--- src/rtl/axis_read_addr.sv ---
// axis_read_addr
//   Read-address front end of the AXI read path. Accepts one job (byte
//   start address + length in stream words), arms the downstream data stage
//   by forwarding the word length, then issues AXI4 INCR read-address bursts.
//   Each burst is limited to BURST_MAX beats and never crosses a 4 KiB page.
//
// Ports
//   clk, rst            system clock, synchronous active-high reset
//   cfg_*               job input handshake (address, length in words)
//   data_cfg_*          word-length forward to axis_read_data
//   axi_ar*             AXI4 read-address channel
module axis_read_addr #(
    parameter int CONFIG_AWIDTH  = 32,
    parameter int CONFIG_DWIDTH  = 32,
    parameter int WIDTH_RATIO    = 8,
    parameter int AXI_DATA_WIDTH = 256,
    parameter int BURST_MAX      = 16
) (
    input  logic                     clk,
    input  logic                     rst,
    input  logic [CONFIG_AWIDTH-1:0] cfg_address,
    input  logic [CONFIG_DWIDTH-1:0] cfg_length,
    input  logic                     cfg_valid,
    output logic                     cfg_ready,
    output logic [CONFIG_DWIDTH-1:0] data_cfg_length,
    output logic                     data_cfg_valid,
    input  logic                     data_cfg_ready,
    output logic [CONFIG_AWIDTH-1:0] axi_araddr,
    output logic [7:0]               axi_arlen,
    output logic [2:0]               axi_arsize,
    output logic [1:0]               axi_arburst,
    output logic                     axi_arvalid,
    input  logic                     axi_arready
);

    localparam int BYTES      = AXI_DATA_WIDTH / 8;
    localparam int LOG2B      = $clog2(BYTES);
    localparam int LOG2R      = $clog2(WIDTH_RATIO);
    localparam int BW         = CONFIG_DWIDTH + 1;
    localparam int PAGE_BEATS = 4096 / BYTES;

    typedef enum logic [1:0] {IDLE, FWD, CALC, ADDR} state_t;

    state_t                   state_reg, state_next;
    logic [CONFIG_AWIDTH-1:0] addr_reg, addr_next;
    logic [CONFIG_AWIDTH-1:0] araddr_reg, araddr_next;
    logic [BW-1:0]            beats_reg, beats_next;
    logic [CONFIG_DWIDTH-1:0] len_reg, len_next;
    logic [8:0]               n_reg, n_next;
    logic [7:0]               arlen_reg, arlen_next;
    logic                     cfg_ready_reg, cfg_ready_next;
    logic                     data_cfg_valid_reg, data_cfg_valid_next;
    logic                     arvalid_reg, arvalid_next;

    logic [BW-1:0]            beats_cfg;
    logic [12:0]              to4k;
    logic [BW-1:0]            n_calc;

    // Arithmetic helpers: beat count of the incoming job and the size of the
    // next burst from the current address/remaining beats.
    always_comb begin
        // One extra bit so a length near 2^CONFIG_DWIDTH does not wrap on round-up.
        beats_cfg = ({1'b0, cfg_length} + BW'(WIDTH_RATIO - 1)) >> LOG2R;
        // Beats left before the next 4 KiB page; a page-aligned address gives a full page.
        to4k      = 13'(PAGE_BEATS) - 13'(addr_reg[11:LOG2B]);
        n_calc    = beats_reg;
        if (n_calc > BW'(BURST_MAX)) begin
            n_calc = BW'(BURST_MAX);
        end
        if (n_calc > BW'(to4k)) begin
            n_calc = BW'(to4k);
        end
    end

    always_comb begin
        state_next  = state_reg;
        addr_next   = addr_reg;
        araddr_next = araddr_reg;
        beats_next  = beats_reg;
        len_next    = len_reg;
        n_next      = n_reg;
        arlen_next  = arlen_reg;

        case (state_reg)
            IDLE: begin
                if (cfg_valid && cfg_ready_reg) begin
                    addr_next  = cfg_address;
                    beats_next = beats_cfg;
                    len_next   = cfg_length;
                    if (cfg_length != '0) begin
                        state_next = FWD;
                    end
                end
            end
            FWD: begin
                if (data_cfg_ready) begin
                    state_next = CALC;
                end
            end
            CALC: begin
                araddr_next = addr_reg;
                arlen_next  = 8'(n_calc - BW'(1));
                n_next      = 9'(n_calc);
                state_next  = ADDR;
            end
            ADDR: begin
                if (axi_arready) begin
                    addr_next  = addr_reg + (CONFIG_AWIDTH'(n_reg) << LOG2B);
                    beats_next = beats_reg - BW'(n_reg);
                    state_next = (beats_next == '0) ? IDLE : CALC;
                end
            end
            default: state_next = IDLE;
        endcase

        // Handshake outputs are registered copies of the next state.
        cfg_ready_next      = (state_next == IDLE);
        data_cfg_valid_next = (state_next == FWD);
        arvalid_next        = (state_next == ADDR);
    end

    always_ff @(posedge clk) begin
        if (rst) begin
            state_reg          <= IDLE;
            addr_reg           <= '0;
            araddr_reg         <= '0;
            beats_reg          <= '0;
            len_reg            <= '0;
            n_reg              <= '0;
            arlen_reg          <= '0;
            cfg_ready_reg      <= 1'b0;
            data_cfg_valid_reg <= 1'b0;
            arvalid_reg        <= 1'b0;
        end else begin
            state_reg          <= state_next;
            addr_reg           <= addr_next;
            araddr_reg         <= araddr_next;
            beats_reg          <= beats_next;
            len_reg            <= len_next;
            n_reg              <= n_next;
            arlen_reg          <= arlen_next;
            cfg_ready_reg      <= cfg_ready_next;
            data_cfg_valid_reg <= data_cfg_valid_next;
            arvalid_reg        <= arvalid_next;
        end
    end

    assign cfg_ready       = cfg_ready_reg;
    assign data_cfg_length = len_reg;
    assign data_cfg_valid  = data_cfg_valid_reg;
    assign axi_araddr      = araddr_reg;
    assign axi_arlen       = arlen_reg;
    assign axi_arsize      = 3'(LOG2B);
    assign axi_arburst     = 2'b01;
    assign axi_arvalid     = arvalid_reg;

endmodule

--- config.mk ---
export PLATFORM = ihp-sg13g2
export DESIGN_NAME = axis_read_addr
export DESIGN_NICKNAME = d
export VERILOG_FILES = /design/src/rtl/axis_read_addr.sv
export SDC_FILE = /design/constraint.sdc
export NUM_CORES = 1
export LEC_CHECK = 0
export ABC_AREA = 1
export ABC_CLOCK_PERIOD_IN_PS = 2700
export BUFFER_PORTS_ARGS = -buffer_cell sg13g2_buf_4
export CAP_MARGIN = 25
export CORE_UTILIZATION = 40
export CTS_BUF_LIST = sg13g2_buf_16
export CTS_CLUSTER_SIZE = 7
export DETAILED_ROUTE_END_ITERATION = 16
export PLACE_DENSITY = 0.69
export SLEW_MARGIN = 20
export SYNTH_ARGS = -nofsm -noshare
export SYNTH_HDL_FRONTEND = slang
export SYNTH_SLANG_ARGS = --single-unit
export TNS_END_PERCENT = 50
--- constraint.sdc ---
create_clock -name clk -period 2.7 [get_ports clk]
set_input_delay 0.135 -clock clk [delete_from_list [all_inputs] [get_ports clk]]
set_output_delay 0.135 -clock clk [all_outputs]
set_load 0.03 [all_outputs]
==> flow_summary.toml, run 1 <==
[synthesis]
netlist_instances = 1091
synth_largest_area_cell = "dfrbpq_1"
syn_avg_cell_area_um2 = 13.8
synth_area_leaders = "dfrbpq_1 47%, a21oi_1 9.0%, o21ai_1 8.1%, nand2_1 6.0%, inv_1 5.1%"
synth_cell_type_count = 32
ys_ff_latch = 144
yosys_most_used_dff = "dfrbpq_1"
synthMostInstantiatedCell = "a21oi_1"
ys_seq_area_frac = 0.468
synth_common_cells = "149 x a21oi_1, 144 x dfrbpq_1, 142 x inv_1, 134 x o21ai_1, 124 x nand2_1"
syn_area_um2 = 15100
synth_top_area_frac = 0.468
yosys_warnings = 1

[critical_path]
worstRegToRegCells = 15
reg2reg_slack_ps = 300
crit_type = "in -> reg"
path_max_fanout = 6
critPathSlowestCell = "dlygate4sd3_1"
cpPeakStageDelay_ps = 350
end_kind = "register"
startpoint_type = "input port"
r2r-end = "addr_reg[31]$_SDFFE_PP0P_"
r2r-start = "addr_reg[5]$_SDFFE_PP0P_"
cp.required_ps = 2860
path_cells = "dlygate4sd3_1 -> buf_4 -> inv_8 -> nand2_2 -> nand4_1 -> nor3_2 -> nand4_1 -> nor3_2 -> nand4_1 -> buf_4 -> nor3_2 -> nand4_1 -> nor3_2 -> nand3_1 -> nand2_1 -> nand3_1 -> a21oi_2"
cp.arrival_ps = 2600
startpoint = "cfg_length[0]"

[timing]
rsz0062_at_grt = "false"
setup-tns-final_ps = 0
drv_fanout = 1
hold_viol = 0
slew_headroom = 0.806
worstMarginPinSlew_ps = 487
finalMaxSlewViolations = 0
setup_viol = 0
fin_crit_sh = 0.902
max_freq_mhz = 410
min_period_ps = 2440
worst_clock_skew_ps = 5.36
hold_ws_ps = 28.1

[finish]
largest_reg_flops = 33
area_growth_pct = 36.8
nets = 1513
fin_cells = 1458
drive_above_1_share = 0.147
antenna_cells = 0

[power_and_ir_drop]
peakVddDrop_v = 0.00785
powerDensity_nw_per_um2 = 377
fin_total_pwr_uw = 7790
leakage_uw = 1.19

[routing]
wl_mm = 34.1
wl_per_cell_um = 23.4
avgViaCountPerCell = 5.65
detail-route-antenna-nets = 0
drt-initial-drc-count = 389
dr.pass1.iters = 5
vias = 8244
post-route-drc-count = 0

[status]
status = "finished, violations left"
violations = "max-fanout violations"

[grt]
grt_pass1_wl_mm = 53.8
grt_overflow = 0
grt_pass1_vias = 8372
grt_usage = 0.0865
grt_max_degree = 17
antenna_found_initial = 0

[clock_tree]
ctsHtreeMaxLevel = 5
clk_pin_slew_ps = 20
clockRootBuffer = "buf_16"
numClockSinks = 144
cts_buffers = 49
clk_path_buf_depth = 3
cts_tree = "done"
clk_latency_ps = 290

[floorplanning]
ios = 149
die_width_um = 229
row_count = 51
core_area_um2 = 37400
die_area_um2 = 52500
n_tap_cell = 0
die_y_um = 229
start_util = 0.404

[place]
dp.cells = 1390
io_buffers = 143
dp_hpwl_mm = 27.2
gp_congestion = 0.533

[worst_hold_path]
min_to = "addr_reg[22]$_SDFFE_PP0P_"
min_path_type = "in -> reg"
min-delay-start = "rst"
whs_path_depth = 2

[flow_run]
drv_cap = 0
## layout by cell type (no fill, tap or decap), types with 24 or more instances in the layout
cell type,n
inv_1,158
nor3_1,25
dfrbpq_1,144
tiehi,147
o21ai_1,134
nor2_1,82
buf_4,144
nand2_1,124
a22oi_1,24
buf_1,76
nand3_1,54
a21oi_1,149
buf_16,49
## layer usage
layer,vias to the layer above,global-route usage,routed length [µm]
Metal5,-,0,0
Metal4,0,0.000249,876
Metal3,161,0.142,15400
Metal2,3713,0.210,17800
Metal1,4370,-,-
## per-stage QoR
stage	util	area, µm²	worst slack [ps]
after floorplan	-	16200	693
after global placement	0.489	18300	353
after detailed placement	0.489	18300	260
after CTS	0.551	20600	211
after global routing	0.552	20600	67.4
final	0.552	20600	264
## how the worst max path moves through the flow
stage | to | slack [ps]
finish | beats_reg[23]$_SDFFE_PP0P_ | 260
CTS | beats_reg[23]$_SDFFE_PP0P_ | 210
detailed placement | beats_reg[23]$_SDFFE_PP0P_ | 260
global placement | cfg_ready$_SDFF_PP0_ | 350
global route | addr_reg[31]$_SDFFE_PP0P_ | 70
floorplan | beats_reg[23]$_SDFFE_PP0P_ | 690
## critical path, delay by kind of cell
kind	cells	cell delay (ps)
compound gates	1	70
buf+inv	4	580
simple gates	12	1800
## timing repair
action / in CTS / in global routing
setup endpoints to repair: 0 / 5
endpoints found under the hold margin: 1 / 0
setup buffers: 0 / 2
gates resized for setup: 0 / 1
hold buffers: 1 / 0
## final cells by class
class / instances / area (µm²)
Fill cell: 2106 / 16700
Sequential cell: 144 / 7050
Clock inverter: 16 / 87.1
Clock buffer: 49 / 2220
Tie cell: 149 / 1080
Timing Repair Buffer: 223 / 2680
Multi-Input combinational cell: 730 / 6690
Inverter: 147 / 820
## report_power, final
part / internal (µW) / total (µW) / switching [µW]
Sequential: 3140 / 3230 / 90.0
Combinational: 374 / 982 / 608
Clock: 2640 / 3570 / 927
Total: 6160 / 7790 / 1630
## cells by family after synthesis
logic type | Yosys count | synth area share
xor+xnor | 25 | 0.0241
buf+inv | 215 | 0.0883
compound gates | 331 | 0.210
other cells | 2 | 0.000962
flops | 144 | 0.468
simple gates | 374 | 0.209
No activity file was read; power rests on OpenSTA's default activity.
==> run 2, diff against run 1 <==
--- a/config.mk
+++ b/config.mk
@@ -6,7 +6,7 @@
 export NUM_CORES = 1
 export LEC_CHECK = 0
 export ABC_AREA = 1
-export ABC_CLOCK_PERIOD_IN_PS = 2700
+export ABC_CLOCK_PERIOD_IN_PS = 2650
 export BUFFER_PORTS_ARGS = -buffer_cell sg13g2_buf_4
 export CAP_MARGIN = 25
 export CORE_UTILIZATION = 40
==> constraint.sdc (replaced) <==
create_clock -name clk -period 2.65 [get_ports clk]
set_input_delay 0.1325 -clock clk [delete_from_list [all_inputs] [get_ports clk]]
set_output_delay 0.1325 -clock clk [all_outputs]
set_load 0.03 [all_outputs]
==> flow_summary.toml, run 2 (synthesis gave the netlist of run 1 again) <==
[floorplanning]
row_count = 51
ios = 149
die_y_um = 229
start_util = 0.404
die_width_um = 229
die_area_um2 = 52500
n_tap_cell = 0
core_area_um2 = 37400

[critical_path]
end_kind = "register"
critPathSlowestCell = "dfrbpq_1"
r2r-end = "state_reg[1]$_SDFF_PP0_"
cp.arrival_ps = 2550
crit_top_cell = "nand3_1"
crit_cells = 18
path_delay_family = "simple AND/OR/NAND/NOR gates"
worstRegToRegCells = 18
reg2reg_slack_ps = 260
path_max_fanout = 6
startpoint_type = "register"
r2r-start = "beats_reg[1]$_SDFFE_PP0P_"
startpoint = "beats_reg[1]$_SDFFE_PP0P_"
cpPeakStageDelay_ps = 240
path_cells = "xor2_1 -> nor2_1 -> a21oi_1 -> nand2_1 -> nand3_1 -> nand2_1 -> nand2_2 -> nand4_1 -> buf_2 -> nor2_1 -> nand3_1 -> a21oi_1 -> nand3_1 -> nor3_1 -> nor2b_1 -> nand3_1 -> nand2_1 -> nor2_1"
crit_buf_inv = 1
cp.required_ps = 2810
crit_type = "reg -> reg"

[worst_hold_path]
whs_path_depth = 3
min_to = "data_cfg_length[0]$_SDFFE_PP0P_"
min_path_type = "in -> reg"
min-delay-start = "cfg_length[0]"

[grt]
antenna_found_initial = 0
grt_max_degree = 17
grt_pass1_wl_mm = 54.6
grt_pass1_vias = 8564
grt_overflow = 0
grt_usage = 0.0880

[power_and_ir_drop]
peakVddDrop_v = 0.00684
leakage_uw = 1.18
powerDensity_nw_per_um2 = 385

[timing]
slew_headroom = 0.852
fin_crit_sh = 0.902
worstMarginPinSlew_ps = 371
setup-tns-final_ps = 0
worst_clock_skew_ps = 4.24
min_period_ps = 2390
drv_fanout = 1
hold_ws_ps = 38.0
rsz0062_at_grt = "false"
setup_viol = 0
finalMaxSlewViolations = 0
hold_viol = 0
layout_setup_ws_ps = 260
max_freq_mhz = 418

[place]
dp_hpwl_mm = 27.4
io_buffers = 143
gp_congestion = 0.538
pre_cts_ws_ps = 259

[clock_tree]
cts_tree = "done"
clk_pin_slew_ps = 20
cts_buffers = 49
clk_path_buf_depth = 3
ctsHtreeMaxLevel = 5
clk_latency_ps = 290
clockRootBuffer = "buf_16"
numClockSinks = 144

[routing]
avgViaCountPerCell = 5.65
detail-route-antenna-nets = 0
post-route-drc-count = 0
wl_per_cell_um = 23.5
dr.pass1.iters = 5
vias = 8249
drt-initial-drc-count = 474
wl_mm = 34.4

[finish]
antenna_cells = 0
drive_above_1_share = 0.149
layout_common_cells = "158 x inv_1, 149 x a21oi_1, 147 x tiehi"
layout_commonest_cell = "inv_1"
fin_util = 0.553
nets = 1516
fillers = 2129
largest_reg_flops = 33
area_growth_pct = 37.0

[status]
status = "finished, violations left"
violations = "max-fanout violations"

[flow_run]
drv_cap = 0
-- run 2: area by class of cell --
type,instances,area [µm²],area share
Timing Repair Buffer,226,2700,0.130
Multi-Input combinational cell,730,6710,0.325
Sequential cell,144,7050,0.341
Tie cell,149,1080,0.0523
Inverter,147,820,0.0397
Clock inverter,16,87.1,0.00421
Clock buffer,49,2220,0.108
-- run 2: worst max path at each step --
stage | end | slack, ps
floorplan | beats_reg[23]$_SDFFE_PP0P_ | 650
global placement | state_reg[1]$_SDFF_PP0_ | 290
detailed placement | addr_reg[31]$_SDFFE_PP0P_ | 260
CTS | addr_reg[29]$_SDFFE_PP0P_ | 230
global route | state_reg[1]$_SDFF_PP0_ | 6
finish | state_reg[1]$_SDFF_PP0_ | 260
-- run 2: worst register-to-register path, stage delays in order, from the launching register on --
cell	delay (ps)
dfrbpq_1	240
xor2_1	150
nor2_1	80
a21oi_1	130
nand2_1	90
nand3_1	60
nand2_1	70
nand2_2	70
nand4_1	230
buf_2	170
nor2_1	100
nand3_1	150
a21oi_1	150
nand3_1	130
nor3_1	130
nor2b_1	130
nand3_1	110
nand2_1	60
nor2_1	40
-- run 2: power by group --
group,total [µW],internal [µW],switching (µW)
sequential,3300,3200,93.2
clock,3640,2690,951
combinational,1010,384,625
total,7950,6280,1670
-- run 2: layer usage --
| layer | track usage | wire length (µm) | up-vias |
|---|---|---|---|
| Metal1 | - | - | 4377 |
| Metal2 | 0.212 | 17900 | 3711 |
| Metal3 | 0.145 | 15600 | 161 |
| Metal4 | 0.000581 | 891 | 0 |
| Metal5 | 0 | 0 | - |
-- run 2: per-stage QoR --
step / instances / power (µW) / cell area [µm²]
final: 1461 / 7950 / 20700
after detailed placement: 1394 / 4310 / 18300
after floorplan: 1238 / 3930 / 16200
after global placement: 1394 / 4290 / 18300
after global routing: 1461 / 8230 / 20700
after CTS: 1460 / 7980 / 20600
-- run 2: timing repair --
item | 4_1_cts | 5_1_grt
hold endpoints to repair | 2 | 0
setup buffers | 0 | 1
resized for setup | 0 | 5
hold buffers | 1 | 0
setup endpoints to repair | 0 | 8
==> run 3, diff against run 2 <==
--- a/config.mk
+++ b/config.mk
@@ -13,7 +13,8 @@
 export CTS_BUF_LIST = sg13g2_buf_16
 export CTS_CLUSTER_SIZE = 7
 export DETAILED_ROUTE_END_ITERATION = 16
-export PLACE_DENSITY = 0.69
+export PLACE_DENSITY = 0.66
+export REMOVE_ABC_BUFFERS = 1
 export SLEW_MARGIN = 20
 export SYNTH_ARGS = -nofsm -noshare
 export SYNTH_HDL_FRONTEND = slang
==> flow_summary.toml, run 3 (synthesis gave the netlist of run 1 again) <==
[status]
status = "finished, violations left"
violations = "max-fanout violations"

[critical_path]
startpoint_type = "register"
path_delay_family = "simple AND/OR/NAND/NOR gates"
crit_top_cell = "nand2_1"
critPathSlowestCell = "dfrbpq_1"
cp.arrival_ps = 2470
cp.required_ps = 2810
path_max_fanout = 6
cpPeakStageDelay_ps = 230
end_kind = "register"
crit_buf_inv = 0
crit_type = "reg -> reg"
path_cells = "xor2_1 -> nor2_1 -> a21oi_1 -> nand2_1 -> nand3_1 -> nand2_1 -> nand2_2 -> nand4_1 -> nor3_1 -> nand4_1 -> nor2_1 -> nand2_1 -> nand2_1 -> nand2_1 -> nor3_1 -> nand3_1 -> nand2_1 -> nor2_1"

[place]
placed_area_um2 = 18400
io_buffers = 143
gp_congestion = 0.513
pre_cts_ws_ps = 399
dp_hpwl_mm = 26.9

[finish]
drive_above_1_share = 0.144
fin_util = 0.554
area_growth_pct = 37.3
layout_commonest_cell = "inv_1"
nets = 1524
antenna_cells = 0
largest_reg_flops = 33
fillers = 2132
stdcell_area_um2 = 20700
layout_common_cells = "158 x inv_1, 149 x a21oi_1, 147 x tiehi"

[clock_tree]
numClockSinks = 144
cts_resized = 0
clockRootBuffer = "buf_16"
cts_tree = "done"
clk_pin_slew_ps = 20
clk_latency_ps = 290
clk_path_buf_depth = 3
cts_buffers = 49
ctsHtreeMaxLevel = 5

[flow_run]
drv_cap = 0

[floorplanning]
die_width_um = 229
core_area_um2 = 37400
die_y_um = 229
die_area_um2 = 52500
start_util = 0.404
ios = 149
row_count = 51
n_tap_cell = 0

[timing]
fin_crit_sh = 0.872
worstMarginPinSlew_ps = 445
setup_viol = 0
finalMaxSlewViolations = 0
layout_setup_ws_ps = 338
worst_clock_skew_ps = 5.49
slew_headroom = 0.823
max_freq_mhz = 433
drv_fanout = 1
min_period_ps = 2310
hold_viol = 0
rsz0062_at_grt = "false"

[power_and_ir_drop]
peakVddDrop_v = 0.00936
fin_total_pwr_uw = 7930
leakage_uw = 1.18
powerDensity_nw_per_um2 = 383

[grt]
grt_usage = 0.0857
antenna_found_initial = 0
grt_overflow = 0
grt_max_degree = 17
grt_pass1_wl_mm = 53.3
grt_pass1_vias = 8415

[routing]
dr.pass1.iters = 5
wl_per_cell_um = 23.0
avgViaCountPerCell = 5.56
detail-route-antenna-nets = 0
vias = 8166
wl_mm = 33.8
drt-initial-drc-count = 350
post-route-drc-count = 0

[worst_hold_path]
min_path_type = "in -> reg"
run 3: layout make-up:
class | instances | area [µm²] | share of cell area
tie cells | 149 | 1080 | 0.0522
inverters | 147 | 820 | 0.0396
clock inverters | 16 | 87.1 | 0.00421
multi-input cells | 730 | 6690 | 0.323
flip-flops and latches | 144 | 7050 | 0.341
clock buffers | 49 | 2220 | 0.107
repair buffers | 234 | 2760 | 0.133
run 3: per-stage QoR:
step / hold WS, ps / std cells / TNS, ps
final: 41.6 / 1469 / 0
after floorplan: 182 / 1170 / -128920
after global placement: 276 / 1402 / 0
after detailed placement: 278 / 1402 / 0
after global routing: 29.1 / 1469 / 0
after CTS: 21.4 / 1469 / 0
run 3: report_power, final:
group          switching [µW]  internal [µW]
combinational             609            384
sequential               89.6           3200
clock                     949           2690
run 3: worst register-to-register path: cells and delay by family (launching register included):
| kind | cells | stage delay [ps] |
|---|---|---|
| AND/OR/NAND/NOR | 16 | 1670 |
| flip-flops | 1 | 230 |
| XOR/XNOR | 1 | 160 |
| AO/OA/AOI/OAI | 1 | 120 |
run 3: worst paths after layout:
path	cells after the start	end	slack, ps	from
worst max-delay path	18	state_reg[1]$_SDFF_PP0_	340	beats_reg[1]$_SDFFE_PP0P_
worst min-delay path	3	data_cfg_length[25]$_SDFFE_PP0P_	40	cfg_length[25]
worst max register to register	18	state_reg[1]$_SDFF_PP0_	340	beats_reg[1]$_SDFFE_PP0P_
worst min register to register	2	axi_araddr[4]$_SDFFE_PP0P_	280	addr_reg[4]$_SDFFE_PP0P_
run 3: per-layer routing:
metal,track usage,vias up,wire [µm]
Metal1,-,4383,-
Metal2,0.204,3653,17600
Metal3,0.144,130,15600
Metal4,0,0,667
Metal5,0,-,0
run 3: what timing repair did:
item / 4_1_cts / 5_1_grt
setup buffers: 0 / 0
setup endpoints to repair: 0 / 0
hold buffers: 2 / 0
endpoints found under the hold margin: 4 / 0
